==> src/rtl/cic_sample_fifo.sv <==
// cic_sample_fifo
//   Post-processing stage for the CIC decimator output. Each decimated sample
//   passes through the following steps:
//     1. The DC offset is removed.
//     2. An arithmetic right shift is applied.
//     3. The result is saturated to signed OUT_W.
//     4. The result is queued in a first-word-fall-through FIFO.
//   The consumer drains the FIFO with a valid/ready handshake.
//
// Ports
//   clk, rst   clock; synchronous active-high reset
//   in_data    CIC sample (unsigned), qualified by the in_rdy one-cycle strobe
//   offset     DC offset, sampled with the strobe
//   shift      right-shift amount 0..31, sampled with the strobe
//   out_data   head-of-FIFO sample (signed); 0 while empty
//   out_valid  FIFO non-empty
//   out_ready  consumer pops the head when out_valid=1
//   level      FIFO occupancy 0..DEPTH
//   sat        one-cycle pulse: the stage-2 sample was clamped
//   overflow   sticky: a sample was dropped on a full FIFO; cleared by ovf_clr
module cic_sample_fifo #(
  parameter int IN_W  = 32,
  parameter int OUT_W = 16,
  parameter int DEPTH = 16,
  parameter int AW    = 4
) (
  input  logic             clk,
  input  logic             rst,
  input  logic [IN_W-1:0]  in_data,
  input  logic             in_rdy,
  input  logic [IN_W-1:0]  offset,
  input  logic [4:0]       shift,
  output logic [OUT_W-1:0] out_data,
  output logic             out_valid,
  input  logic             out_ready,
  output logic [AW:0]      level,
  output logic             sat,
  output logic             overflow,
  input  logic             ovf_clr
);

  // ---------------- stage 1: offset removal, capture shift ----------------
  logic                   s1_vld;
  logic signed [IN_W:0]   s1_diff;
  logic [4:0]             s1_shift;

  always_ff @(posedge clk) begin
    if (rst) begin
      s1_vld   <= 1'b0;
      s1_diff  <= '0;
      s1_shift <= '0;
    end else begin
      s1_vld <= in_rdy;
      if (in_rdy) begin
        // The difference of two zero-extended unsigned values always fits in
        // IN_W+1 bits of two's complement.
        s1_diff  <= $signed({1'b0, in_data} - {1'b0, offset});
        s1_shift <= shift;
      end
    end
  end

  // ---------------- stage 2: shift + saturate (combinational) ------------
  logic signed [IN_W:0]   t;
  logic                   fits;
  logic [OUT_W-1:0]       s2_val;

  always_comb begin
    t    = s1_diff >>> s1_shift;
    // The value fits in OUT_W signed bits iff every bit from the OUT_W sign
    // position upward is a copy of the sign bit.
    fits = (&t[IN_W:OUT_W-1]) | ~(|t[IN_W:OUT_W-1]);
    if (fits)
      s2_val = t[OUT_W-1:0];
    else if (t[IN_W])
      s2_val = {1'b1, {(OUT_W-1){1'b0}}};
    else
      s2_val = {1'b0, {(OUT_W-1){1'b1}}};
  end

  // ---------------- FIFO ----------------
  logic [OUT_W-1:0] mem [DEPTH];
  logic [AW-1:0]    wr_ptr, rd_ptr;
  logic             full, rd_en, wr_en, drop;

  assign out_valid = (level != '0);
  assign full      = (level == (AW+1)'(DEPTH));
  assign rd_en     = out_valid & out_ready;
  // When full, a same-edge pop frees the slot being written.
  assign wr_en     = s1_vld & (~full | rd_en);
  assign drop      = s1_vld & full & ~rd_en;
  assign out_data  = out_valid ? mem[rd_ptr] : '0;

  always_ff @(posedge clk) begin
    if (rst) begin
      wr_ptr   <= '0;
      rd_ptr   <= '0;
      level    <= '0;
      sat      <= 1'b0;
      overflow <= 1'b0;
      for (int i = 0; i < DEPTH; i++) mem[i] <= '0;
    end else begin
      sat <= s1_vld & ~fits;

      if (wr_en) begin
        mem[wr_ptr] <= s2_val;
        wr_ptr      <= wr_ptr + 1'b1;
      end
      if (rd_en)
        rd_ptr <= rd_ptr + 1'b1;

      case ({wr_en, rd_en})
        2'b10:   level <= level + (AW+1)'(1);
        2'b01:   level <= level - (AW+1)'(1);
        default: level <= level;
      endcase

      // A drop in the same cycle as a clear leaves the flag set.
      if (drop)
        overflow <= 1'b1;
      else if (ovf_clr)
        overflow <= 1'b0;
    end
  end

endmodule

==> config.mk <==
export PLATFORM = asap7
export DESIGN_NAME = cic_sample_fifo
export DESIGN_NICKNAME = d
export VERILOG_FILES = /design/src/rtl/cic_sample_fifo.sv
export SDC_FILE = /design/constraint.sdc
export NUM_CORES = 1
export LEC_CHECK = 0
export ABC_AREA = 1
export BUFFER_PORTS_ARGS = -buffer_cell BUFx2_ASAP7_75t_R
export CORE_MARGIN = 1
export CORE_UTILIZATION = 55
export CORNER = BC
export DETAILED_ROUTE_END_ITERATION = 10
export PLACE_DENSITY = 0.85
export SLEW_MARGIN = 5
export SYNTH_ARGS = -nofsm -noshare
export SYNTH_HDL_FRONTEND = slang
export SYNTH_SLANG_ARGS = --single-unit
==> constraint.sdc <==
# times in ps, capacitances in fF
create_clock -name clk -period 284 [get_ports clk]
set_input_delay 28.4 -clock clk [delete_from_list [all_inputs] [get_ports clk]]
set_output_delay 28.4 -clock clk [all_outputs]
set_load 10 [all_outputs]
==> asap7_excerpts/config.mk <==
# Excerpt of asap7/config.mk
# A value set with ?= is a default, which the design's own settings replace.
export DONT_USE_CELLS          = *x1p*_ASAP7* *xp*_ASAP7*
export DONT_USE_CELLS          += SDF* ICG*
export IO_PLACER_H             ?= M4
export IO_PLACER_V             ?= M5
export PLACE_DENSITY ?= 0.60
export MIN_ROUTING_LAYER       ?= M2
export MIN_CLK_ROUTING_LAYER   ?= M4
export MAX_ROUTING_LAYER       ?= M7
==> asap7_excerpts/tech.lef <==
# Excerpt of asap7/lef/asap7_tech_1x_201209.lef
LAYER M2
  TYPE ROUTING ;
  DIRECTION HORIZONTAL ;
  WIDTH 0.018 ;
  PITCH 0.045 0.036 ;
END M2
LAYER M3
  TYPE ROUTING ;
  DIRECTION VERTICAL ;
  PITCH 0.036 ;
  WIDTH 0.018 ;
END M3
LAYER M4
  TYPE ROUTING ;
  DIRECTION HORIZONTAL ;
  PITCH 0.048 ;
  WIDTH 0.024 ;
END M4
LAYER M5
  TYPE ROUTING ;
  DIRECTION VERTICAL ;
  PITCH 0.048 ;
  WIDTH 0.024 ;
END M5
LAYER M6
  TYPE ROUTING ;
  DIRECTION HORIZONTAL ;
  PITCH 0.064 ;
  WIDTH 0.032 ;
END M6
LAYER M7
  TYPE ROUTING ;
  DIRECTION VERTICAL ;
  PITCH 0.064 ;
  WIDTH 0.032 ;
  TYPE ROUTING ;
  DIRECTION VERTICAL ;
END M7
# Excerpt of asap7/lef/asap7sc7p5t_28_R_1x_220121a.lef
SITE asap7sc7p5t
  CLASS CORE ;
  SIZE 0.054 BY 0.270 ;
END asap7sc7p5t
==> asap7_excerpts/setRC.tcl <==
# Excerpt of asap7/setRC.tcl
# kohm/um and fF/um, for estimates until the routed wires are extracted.
set_layer_rc -layer M2 -resistance 4.62311E-02 -capacitance 1.84542E-01
set_layer_rc -layer M3 -resistance 3.63251E-02 -capacitance 1.53955E-01
set_layer_rc -layer M4 -resistance 2.03083E-02 -capacitance 1.89434E-01
set_layer_rc -layer M5 -resistance 1.93005E-02 -capacitance 1.71593E-01
set_layer_rc -layer M6 -resistance 1.18619E-02 -capacitance 1.76146E-01
set_layer_rc -layer M7 -resistance 1.25311E-02 -capacitance 1.47030E-01
set_wire_rc -signal -resistance 3.23151E-02 -capacitance 1.73323E-01
set_wire_rc -clock -resistance 5.13971E-02 -capacitance 1.44549E-01
==> asap7_excerpts/cells.lib <==
/* An excerpt, not the whole library; the values are those that the flow read. It holds, for a
   selection of cell families, the type with the most total area after synthesis of the first run.
   It also covers part of the worst setup path after synthesis of the first run. Delay tables are
   given for some arcs of that path, cut to the rows and columns near its slews and loads. Of an
   arc's conditions, only those that set its delay on the path are kept. Further tables are
   examples, with their first few index points only. All files have the units and conditions of the
   first. Other cells, attributes and tables are omitted. */
/* asap7/lib/NLDM/asap7sc7p5t_AO_RVT_FF_nldm_211120.lib.gz */
library (asap7sc7p5t_AO_RVT_FF_nldm_211120) {
  delay_model : table_lookup;
  capacitive_load_unit (1,ff);
  leakage_power_unit : "1pW";
  time_unit : "1ps";
  voltage_unit : "1V";
  nom_temperature : 0;
  nom_voltage : 0.77;
  operating_conditions (PVT_0P77V_0C) {
    process : 1;
    temperature : 0;
    voltage : 0.77;
  }
  lu_table_template (delay_template_7x7_x1) {
    variable_1 : input_net_transition;
    variable_2 : total_output_net_capacitance;
  }
  power_lut_template (power_template_7x7_x1) {
    variable_1 : input_transition_time;
    variable_2 : total_output_net_capacitance;
  }
  cell (AO21x1_ASAP7_75t_R) {
    area : 0.08748;
    leakage_power () {
      value : 82.0151;
    }
    pin (Y) {
      direction : output;
      function : "(A1 * A2) + (B)";
      internal_power () {
        related_pin : "B";
        when : "(!A1 * !A2)";
        rise_power (power_template_7x7_x1) {
          index_1 ("5, 10, 20");
          index_2 ("0.72, 1.44");
          values ( \
            "0.124563, 0.130423", \
            "0.118582, 0.123404", \
            "0.11508, 0.119451" \
          );
        }
      }
    }
    pin (A1) {
      direction : input;
      capacitance : 0.620008;
      rise_capacitance : 0.620008;
      fall_capacitance : 0.611597;
    }
    pin (A2) {
      direction : input;
      capacitance : 0.634173;
      rise_capacitance : 0.634173;
      fall_capacitance : 0.634001;
    }
    pin (B) {
      direction : input;
      capacitance : 0.634463;
      rise_capacitance : 0.626818;
      fall_capacitance : 0.634463;
    }
  }
  cell (AOI21x1_ASAP7_75t_R) {
    area : 0.11664;
    pin (Y) {
      direction : output;
      function : "(!A1 * !B) + (!A2 * !B)";
      timing () {
        related_pin : "B";
        timing_sense : negative_unate;
        timing_type : combinational;
        when : "(A1 * !A2)";
        cell_fall (delay_template_7x7_x1) {
          index_1 ("5, 10, 20, 40");
          index_2 ("5.76, 11.52, 23.04");
          values ( \
            "14.3432, 24.3733, 44.3596", \
            "15.9704, 26.0171, 45.893", \
            "19.081, 29.1646, 49.1058", \
            "24.6527, 35.6503, 55.5246" \
          );
        }
      }
    }
    pin (A1) {
      direction : input;
      capacitance : 1.23979;
      rise_capacitance : 1.22328;
      fall_capacitance : 1.23979;
    }
    pin (A2) {
      direction : input;
      capacitance : 1.08977;
      rise_capacitance : 1.08884;
      fall_capacitance : 1.08977;
    }
    pin (B) {
      direction : input;
      capacitance : 1.24162;
      rise_capacitance : 1.24162;
      fall_capacitance : 1.23913;
    }
  }
}
/* asap7/lib/NLDM/asap7sc7p5t_INVBUF_RVT_FF_nldm_220122.lib.gz */
library (asap7sc7p5t_INVBUF_RVT_FF_nldm_211120) {
  lu_table_template (delay_template_7x7_x1) {
    variable_1 : input_net_transition;
    variable_2 : total_output_net_capacitance;
  }
  cell (BUFx6f_ASAP7_75t_R) {
    area : 0.1458;
    pin (Y) {
      direction : output;
      function : "A";
      timing () {
        related_pin : "A";
        timing_sense : positive_unate;
        timing_type : combinational;
        cell_rise (delay_template_7x7_x1) {
          index_1 ("20, 40, 80");
          index_2 ("5.76, 11.52, 23.04, 46.08");
          values ( \
            "17.0001, 19.9247, 25.3504, 35.7968", \
            "20.5212, 23.5191, 28.9429, 39.4394", \
            "25.1298, 28.2278, 33.6601, 44.03" \
          );
        }
      }
    }
    pin (A) {
      direction : input;
      capacitance : 1.33316;
      rise_capacitance : 1.33316;
      fall_capacitance : 1.32962;
    }
  }
  cell (INVx1_ASAP7_75t_R) {
    area : 0.04374;
    pin (Y) {
      direction : output;
      function : "!A";
      timing () {
        related_pin : "A";
        timing_sense : negative_unate;
        timing_type : combinational;
        cell_fall (delay_template_7x7_x1) {
          index_1 ("20, 40, 80");
          index_2 ("0.72, 1.44");
          values ( \
            "7.4414, 10.1602", \
            "9.35102, 13.0167", \
            "11.6061, 16.525" \
          );
        }
      }
    }
    pin (A) {
      direction : input;
      capacitance : 0.683716;
      rise_capacitance : 0.683678;
      fall_capacitance : 0.683716;
    }
  }
}
/* asap7/lib/NLDM/asap7sc7p5t_OA_RVT_FF_nldm_211120.lib.gz */
library (asap7sc7p5t_OA_RVT_FF_nldm_211120) {
  lu_table_template (delay_template_7x7_x1) {
    variable_1 : input_net_transition;
    variable_2 : total_output_net_capacitance;
  }
  cell (OAI21x1_ASAP7_75t_R) {
    area : 0.11664;
    leakage_power () {
      value : 91.5746;
    }
    pin (Y) {
      direction : output;
      function : "(!A1 * !A2) + (!B)";
      timing () {
        related_pin : "A2";
        timing_sense : negative_unate;
        timing_type : combinational;
        cell_rise (delay_template_7x7_x1) {
          index_1 ("5, 10, 20");
          index_2 ("0.72, 1.44");
          values ( \
            "7.62249, 9.5004", \
            "8.79694, 10.7015", \
            "10.6223, 12.7978" \
          );
        }
      }
    }
    pin (A1) {
      direction : input;
      capacitance : 1.23921;
      rise_capacitance : 1.23921;
      fall_capacitance : 1.22492;
    }
    pin (A2) {
      direction : input;
      capacitance : 1.07892;
      rise_capacitance : 1.07761;
      fall_capacitance : 1.07892;
    }
    pin (B) {
      direction : input;
      capacitance : 1.37889;
      rise_capacitance : 1.37827;
      fall_capacitance : 1.37889;
    }
  }
}
/* asap7/lib/NLDM/asap7sc7p5t_SIMPLE_RVT_FF_nldm_211120.lib.gz */
library (asap7sc7p5t_SIMPLE_RVT_FF_nldm_250407) {
  lu_table_template (delay_template_7x7) {
    variable_1 : input_net_transition;
    variable_2 : total_output_net_capacitance;
  }
  cell (NAND2x1_ASAP7_75t_R) {
    area : 0.08748;
    pin (Y) {
      direction : output;
      function : "(!A) + (!B)";
      timing () {
        related_pin : "B";
        timing_sense : negative_unate;
        timing_type : combinational;
        cell_rise (delay_template_7x7) {
          index_1 ("10, 20");
          index_2 ("0.72, 1.44, 2.88");
          values ( \
            "7.80387, 9.91639, 13.8902", \
            "10.0462, 12.84, 17.2648" \
          );
        }
      }
    }
    pin (A) {
      direction : input;
      capacitance : 1.07898;
      rise_capacitance : 1.07898;
      fall_capacitance : 1.04531;
    }
    pin (B) {
      direction : input;
      capacitance : 1.08055;
      rise_capacitance : 1.07894;
      fall_capacitance : 1.08055;
    }
  }
  cell (NOR2x1_ASAP7_75t_R) {
    area : 0.08748;
    pin (Y) {
      direction : output;
      function : "(!A * !B)";
      timing () {
        related_pin : "B";
        timing_sense : negative_unate;
        timing_type : combinational;
        cell_rise (delay_template_7x7) {
          index_1 ("10, 20");
          index_2 ("2.88, 5.76");
          values ( \
            "13.2457, 20.7021", \
            "16.3684, 23.8618" \
          );
        }
      }
    }
    pin (A) {
      direction : input;
      capacitance : 1.08944;
      rise_capacitance : 1.05275;
      fall_capacitance : 1.08944;
    }
    pin (B) {
      direction : input;
      capacitance : 1.10419;
      rise_capacitance : 1.10419;
      fall_capacitance : 1.10223;
    }
  }
}
/* asap7/lib/NLDM/asap7sc7p5t_SEQ_RVT_FF_nldm_220123.lib */
library (asap7sc7p5t_SEQ_RVT_FF_nldm_220123) {
  lu_table_template (delay_template_7x7) {
    variable_1 : input_net_transition;
    variable_2 : total_output_net_capacitance;
  }
  power_lut_template (passive_power_template_7x1) {
    variable_1 : input_transition_time;
  }
  cell (DFFHQNx1_ASAP7_75t_R) {
    area : 0.2916;
    leakage_power () {
      value : 150.698;
    }
    pin (QN) {
      direction : output;
      function : "IQN";
      timing () {
        related_pin : "CLK";
        timing_sense : non_unate;
        timing_type : rising_edge;
        cell_fall (delay_template_7x7) {
          index_1 ("5, 10");
          index_2 ("0.72, 1.44, 2.88, 5.76");
          values ( \
            "32.221, 35.789, 41.5655, 50.4255", \
            "33.746, 37.3171, 43.095, 51.954" \
          );
        }
      }
    }
    pin (CLK) {
      direction : input;
      capacitance : 0.52201;
      rise_capacitance : 0.517449;
      fall_capacitance : 0.52201;
      internal_power () {
        when : "(!D * !QN)";
        fall_power (passive_power_template_7x1) {
          index_1 ("5, 10");
          values ( \
            "0.729938, 0.724046" \
          );
        }
      }
    }
    pin (D) {
      direction : input;
      capacitance : 0.62135;
      rise_capacitance : 0.62135;
      fall_capacitance : 0.619256;
    }
    ff (IQN,IQNN) {
      clocked_on : "CLK";
      next_state : "!D";
    }
  }
}
Use of the excerpt's cells after synthesis of the first run

Instances and area:

| cell                          | count | area (µm²) |
|---|---|---|
| DFFHQNx1                      | 314   | 91.562 |
| AO21x1                        | 459   | 40.153 |
| OAI21x1                       | 317   | 36.975 |
| NAND2x1                       | 347   | 30.356 |
| AOI21x1                       | 162   | 18.896 |
| INVx1                         | 405   | 17.715 |
| NOR2x1                        | 120   | 10.498 |
| BUFx6f                        | 13    | 1.895 |
| types not in the excerpt (29) | 450   | 46.875 |
| all cells                     | 2587  | 294.924 |

Cell delays on the worst setup path before layout of the first run

No wires, ideal clock.

Path type: register -> register
Launch clock arrival: 0.0 ps

Arc by arc:

| cell     | arc       | edges        | input transition (ps) | fanout | load capacitance (fF) | cell delay (ps) |
|---|---|---|---|---|---|---|
| DFFHQNx1 | CLK to QN | rise to fall | 0.0                   | 1      | 2.60                  | 38.9 |
| BUFx12f  | A to Y    | fall to fall | 23.3                  | 9      | 14.67                 | 20.2 |
| BUFx12f  | A to Y    | fall to fall | 11.3                  | 10     | 15.45                 | 17.0 |
| NOR2x1   | B to Y    | fall to rise | 11.4                  | 3      | 3.16                  | 14.4 |
| INVx1    | A to Y    | rise to fall | 25.7                  | 1      | 1.09                  | 9.5 |
| AOI21x1  | A2 to Y   | fall to rise | 11.5                  | 1      | 1.24                  | 10.4 |
| OAI21x1  | A1 to Y   | rise to fall | 16.9                  | 2      | 1.69                  | 9.7 |
| AOI21x1  | A2 to Y   | fall to rise | 17.0                  | 2      | 1.69                  | 12.8 |
| OAI21x1  | A2 to Y   | rise to fall | 18.9                  | 2      | 2.56                  | 12.5 |
| NAND3x1  | B to Y    | fall to rise | 19.2                  | 2      | 2.45                  | 18.7 |
| NOR2x1   | B to Y    | rise to fall | 27.5                  | 1      | 1.08                  | 11.1 |
| NAND2x1  | B to Y    | fall to rise | 12.9                  | 1      | 1.05                  | 9.5 |
| NOR2x1   | A to Y    | rise to fall | 12.1                  | 1      | 1.09                  | 9.9 |
| AOI21x1  | A2 to Y   | fall to rise | 11.0                  | 6      | 7.54                  | 26.4 |
| BUFx6f   | A to Y    | rise to rise | 52.2                  | 10     | 12.42                 | 25.4 |
| AOI21x1  | B to Y    | rise to fall | 16.9                  | 7      | 7.80                  | 21.7 |
| BUFx6f   | A to Y    | fall to fall | 40.4                  | 10     | 10.79                 | 25.1 |
| OAI21x1  | A2 to Y   | fall to rise | 13.6                  | 1      | 0.62                  | 9.2 |

Data arrival time: 302.5 ps
Data required time: 270.2 ps
Path slack: -32.3 ps

==> results of run 1 <==
==> synthesized netlist by cell type (all sizes together) <==
master and number:
AO21 459, INV 407, NAND2 348, OAI21 317, DFFHQN 314, AOI21 162
BUF 155, NOR2 127, AND2 100, OA21 48, XNOR2 38, AND3 25
AO32 25, XOR2 20, NAND3 8, AO221 7, AO22 5, OR2 4
FA 3, NOR3 3, AND4 2, AOI221 2, OA211 2, OA22 2
OR3 2, AOI211 1, AOI22 1
==> sequential cells by signal (all words and copies together), names as in the netlist, 4 cells and up, named ones only <==
name      count
level         5
mem         256
rd_ptr        4
s1_diff      33
s1_shift      5
wr_ptr        4
==> through the flow <==
stage | power, uW | utilization | hold slack [ps]
after floorplan | 3567 | - | 33.52
after global placement | 3905 | 0.5914 | 43.23
after detailed placement | 3928 | 0.5914 | 43.52
after CTS | 5525 | 0.6301 | 0.6105
after global routing | 5755 | 0.6350 | 0.3760
final | 5662 | 0.6350 | 3.927
==> power by group through the flow <==
stage	Combinational (uW)	Sequential [uW]	Clock, uW
6_report	2610	1790	1260
5_1_grt	2670	1790	1300
4_1_cts	2480	1790	1250
3_5_place_dp	2080	1850	0
3_3_place_gp	2060	1850	0
2_1_floorplan	1730	1840	0
==> cell type report <==
type | count | area, sq um | area share
clock buffers | 24 | 6.342 | 0.01883
clock inverters | 6 | 1.050 | 0.003117
inverters | 407 | 18.05 | 0.05359
multi-input cells | 1711 | 172.5 | 0.5121
flip-flops and latches | 314 | 91.59 | 0.2719
well taps | 170 | 4.957 | 0.01472
repair buffers | 366 | 42.02 | 0.1248
repair inverters | 3 | 0.3062 | 0.0009091
==> worst max-delay path, cell delays in order, from the launching register on <==
cell	delay [ps]
DFFHQNx2	45
BUFx6f	22
BUFx6f	20
NAND2x1	11
AOI21x1	12
OAI21x1	18
AOI21x1	14
NOR2x1	13
AOI21x1	11
NAND2x1	13
INVx1	9
NAND2x1	11
NOR2x1	10
AOI21x1	15
BUFx6f	20
AOI21x1	17
BUFx6f	20
OAI21x1	11
==> per-layer routing <==
metal	wire length, um	up-vias
M6	6	0
M3	3812	2086
M4	1266	273
M7	0	-
M2	2200	12371
M1	-	8821
M5	220	6
==> cell families after synthesis <==
kind of cell | synth area share
flops | 0.3105
compound gates | 0.3620
simple gates | 0.1880
xor+xnor | 0.03154
fa+ha+maj | 0.002076
buf+inv | 0.1059
==> path summary, 6_finish.rpt <==
check	from	to	slack (ps)	cells past startpoint
worst max-delay path	s1_shift[0]	mem[5][10]	-37	17
worst min-delay path	in_data[13]	s1_diff[13]	4	4
worst max register to register	s1_shift[0]	mem[5][10]	-37	17
worst min register to register	mem[14][15]	mem[14][15]	44	2
==> timing repair <==
item                                   CTS  global route
setup endpoints to repair              257           258
endpoints found under the hold margin   11             0
gates cloned                            40             5
hold buffers                            26             0
pin swaps                               29            96
setup buffers                            9             9
gates resized for setup                161            34
==> run metrics, run 1 <==
post-synth top area cell DFFHQNx1; PnR worst setup slack -36.55 ps; Final Cycle Share 1.129; Cell Area, Placed 313.7 sq um; CTS buffer count 17; commonest non-fill, non-tap cells in the layout AO21x1, INVx1, NAND2x1, OAI21x1, DFFHQNx1; PortBufs 97; Synth-to-Final Area Change 14.20%; P_sw ~2100 uW; DIE HEIGHT 25.16 um; Fill cells 2273; Setup TNS Final -7209 ps; startpoint class of the critical path flip-flop; Max Clk Rate 3120 MHz; Syn Nets 2664; Initial Util 0.5560; Congestion Overflow GR 0; PwrDens roughly 17000 nW/um^2; DP HPWL about 4700 um; skew final 5.528 ps; endpoints failing hold 0; synthesized area a little under 300 sq um; Gate power share 0.461; Netlist cell types 37; Sink Count 314; average wire per standard cell approximately 2.5 um; Sequential Power Share 0.315; die outline area 632.8 sq um; status finished with violations; MaxCap Viol Count 0; Clock Latency Late Sink 68 ps; Worst setup EP type flip-flop; Hold WC Path Type in2reg; highest ir drop seen on vdd just over 9000 uV; pre-CTS setup slack -38.31 ps; Avg Inst Size Synth ~0.11 sq um; LEAKAGE between 0.2 and 0.25 uW; largest net degree at the start of global routing approximately 50; M3 Usage GRT 0.2964; RSZ-0062 raised after global routing yes; ranking of synthesized cells by area DFFHQNx1, AO21x1, OAI21x1; layout cell share with drive strength beyond 1 0.2239; FP Rows 85; GR Util M2 0.2972; htree depth 1; Total GRT Usage 0.1384; first-pass GRT wire length about 11000 um; max_slew headroom 0.6032; worst path required time around 340 ps; IO Pins 98; WP data arrival ~370 ps; Via Count between 20000 and 25000; Internal ~3600 uW; GPL Wtd Cong approximately 0.6; Core Region approximately 530 sq um; vias in the first global route 21633; synthesized flop and latch total 314; # DRC 0; CTS tree done; commonest non-fill, non-tap cell in the layout AO21x1; final worst path period need around 320 ps; Routed Antenna Nets 0; Placed Cells between 2000 and 3000; Pins Over Slew Limit 0; die width 25.16 um; clock power share 0.223; CTS Buffer Depth 3; DR iter-0 viols approximately 480; DRT Pass-1 Iters 6; failing checks setup timing; M4 GRT Util 0.04748; cell area after layout 336.8 sq um; Seq/Total Area, Yosys 0.3105; routed vias/inst 7.850; non-filler cells in the finished layout approximately 3000; Nets just under 3000; Warnings, synthesis 1; DRT Wirelength about 7500 um; Setup violations, final ~260; most crowded layer after global routing M2; worst-margin pin slew about 130 ps; WS Path Type reg2reg; ANT cells 0; Synth Instances ~2600; Yosys top cell area share 0.3105; clk root buf BUFx8; sw frac 0.3659; clock-pin slew on the worst setup and hold paths approximately 14 ps; Crit Path Max Fanout 8
Power figures use the tool's default switching activity.
==> inputs of run 2 (changes only) <==
- RECOVER_POWER: default -> 50
==> run metrics, run 2 (same netlist as run 1, synthesis figures left out) <==
status finished with violations; failing checks setup timing; vias in the first global route about 22000; GPL Wtd Cong approximately 0.60; htree depth 1; DRT Pass-1 Iters 4; PwrDens 16820 nW/um^2; FF/Latch Area roughly 90 sq um; non-filler cells in the finished layout between 3000 and 4000; DRT Wirelength 7506 um; Nets 2897; RSZ-0062 raised after global routing yes; clock-pin slew on the worst setup and hold paths around 14 ps; Crit Path Max Fanout 8; Hold WC Path Type in2reg; commonest non-fill, non-tap cell in the layout AO21x1; Hold Path Depth 4; average wire per standard cell approximately 2.5 um; LEAKAGE approximately 0.23 uW; Core Region between 500 and 600 sq um; Sequential Power Share 0.315; Fill cells ~2300; ANT cells 0; max FFs per register ~260; Sink Count ~310; capturing point of the worst reg2reg path mem[5][10]; top flop regs mem: 256 flops, s1_diff: 33 flops; WS Path Type reg2reg; Pins Over Slew Limit 0; CTS tree done; Via Count between 20000 and 25000; startpoint class of the critical path flip-flop; routed vias/inst just under 8; worst-margin pin slew 173.8 ps; Most flops, register mem; clock power share 0.223; Congestion Overflow GR 0; die outline area approximately 630 sq um; FP Rows 85; Initial Util 0.5560; worst path required time 337 ps; DIE HEIGHT between 20 and 30 um; first-pass GRT wire length 11300 um; Total GRT Usage 0.1384; Final Cycle Share 1.128; Internal ~3600 uW; pre-CTS setup slack -38.31 ps; die width 25.16 um; layout cell share with drive strength beyond 1 0.2239; Gate power share 0.461; area occupied by multi-input gates 172.5 sq um; CTS buffer count 17; Final Util 0.6348; Hold Path End s1_diff[13]; Worst setup EP type flip-flop; DP HPWL 4697 um; Worst Min Path Start in_data[13]; Setup violations, final between 200 and 300; final worst path period need between 300 and 400 ps; sw frac 0.3658; Worst R2R Path Depth 17; endpoints failing hold 0; FF-to-FF setup slack -36 ps; max_slew headroom 0.4570; WP data arrival approximately 370 ps; commonest non-fill, non-tap cells in the layout AO21x1, INVx1, NAND2x1, OAI21x1, DFFHQNx1; # DRC 0; CP startpoint s1_shift[0]; CTS Buffer Depth 3; startpoint of the worst register-to-register path s1_shift[0]; clk root buf BUFx8; Clock Latency Late Sink between 60 and 70 ps; skew final a little under 6 ps; largest net degree at the start of global routing approximately 50; Routed Antenna Nets 0; IO Pins 98; Max Clk Rate between 3000 and 4000 MHz; DR iter-0 viols 479; MaxCap Viol Count 0; PortBufs slightly below 100; P_sw 2072 uW; Placed Cells roughly 2900; PnR worst setup slack -36.40 ps; Synth-to-Final Area Change 14.17%; highest ir drop seen on vdd a little over 9000 uV
==> run 2: cell type report <==
| cell class | count | share of cell area |
|---|---|---|
| clock buffers | 24 | 0.01884 |
| clock inverters | 6 | 0.003118 |
| inverters | 407 | 0.05361 |
| multi-input cells | 1711 | 0.5123 |
| flip-flops and latches | 314 | 0.2720 |
| well taps | 170 | 0.01472 |
| repair buffers | 366 | 0.1245 |
| repair inverters | 3 | 0.0009093 |
==> run 2: through the flow <==
| stage | hold slack (ps) | area [sq um] | setup TNS, ps | total power (uW) |
|---|---|---|---|---|
| 3_3_place_gp | 43.23 | 313.7 | -7885 | 3905 |
| 2_1_floorplan | 33.52 | 295.3 | -4665 | 3567 |
| 5_1_grt | 0.3760 | 336.7 | -9983 | 5755 |
| 3_5_place_dp | 43.52 | 313.7 | -7986 | 3928 |
| 4_1_cts | 0.6105 | 334.2 | -5707 | 5525 |
| 6_report | 2.940 | 336.7 | -7174 | 5663 |
==> run 2: per-layer routing <==
| layer | routed length (um) | GRT usage |
|---|---|---|
| M2 | 2202 | 0.2972 |
| M3 | 3808 | 0.2964 |
| M4 | 1270 | 0.04748 |
| M5 | 218 | 0.02825 |
| M6 | 7 | 0 |
| M7 | 0 | 0 |
==> run 2: power by group through the flow <==
stage	Sequential, uW	Combinational [uW]	Clock [uW]
5_1_grt	1790	2670	1300
6_report	1790	2610	1260
3_5_place_dp	1850	2080	0
4_1_cts	1790	2480	1250
3_3_place_gp	1850	2060	0
2_1_floorplan	1840	1730	0
==> run 2: how the worst max path moves through the flow <==
| stage | end | cells after the start | slack (ps) |
|---|---|---|---|
| after CTS | mem[2][11] | 18 | -27 |
| final | mem[5][10] | 17 | -36 |
| after floorplan | mem[11][0] | 17 | -32 |
| after global routing | mem[5][10] | 17 | -46 |
| after global placement | mem[6][13] | 18 | -38 |
| after detailed placement | mem[8][0] | 18 | -38 |
==> run 2: what timing repair did <==
item                                    4_1_cts  5_1_grt
setup buffers                                 9        9
endpoints found under the hold margin        11        0
hold buffers                                 26        0
pin swaps                                    29       96
gates resized for setup                     161       34
endpoints found under the setup margin      257      258
cloned                                       40        5
==> run 2: critical path, cell delays in order, from the launching register on <==
cell,delay (ps)
DFFHQNx2,44
BUFx6f,22
BUFx6f,20
NAND2x1,11
AOI21x1,12
OAI21x1,18
AOI21x1,14
NOR2x1,13
AOI21x1,11
NAND2x1,13
INVx1,9
NAND2x1,11
NOR2x1,10
AOI21x1,15
BUFx6f,20
AOI21x1,17
BUFx6f,20
OAI21x1,11
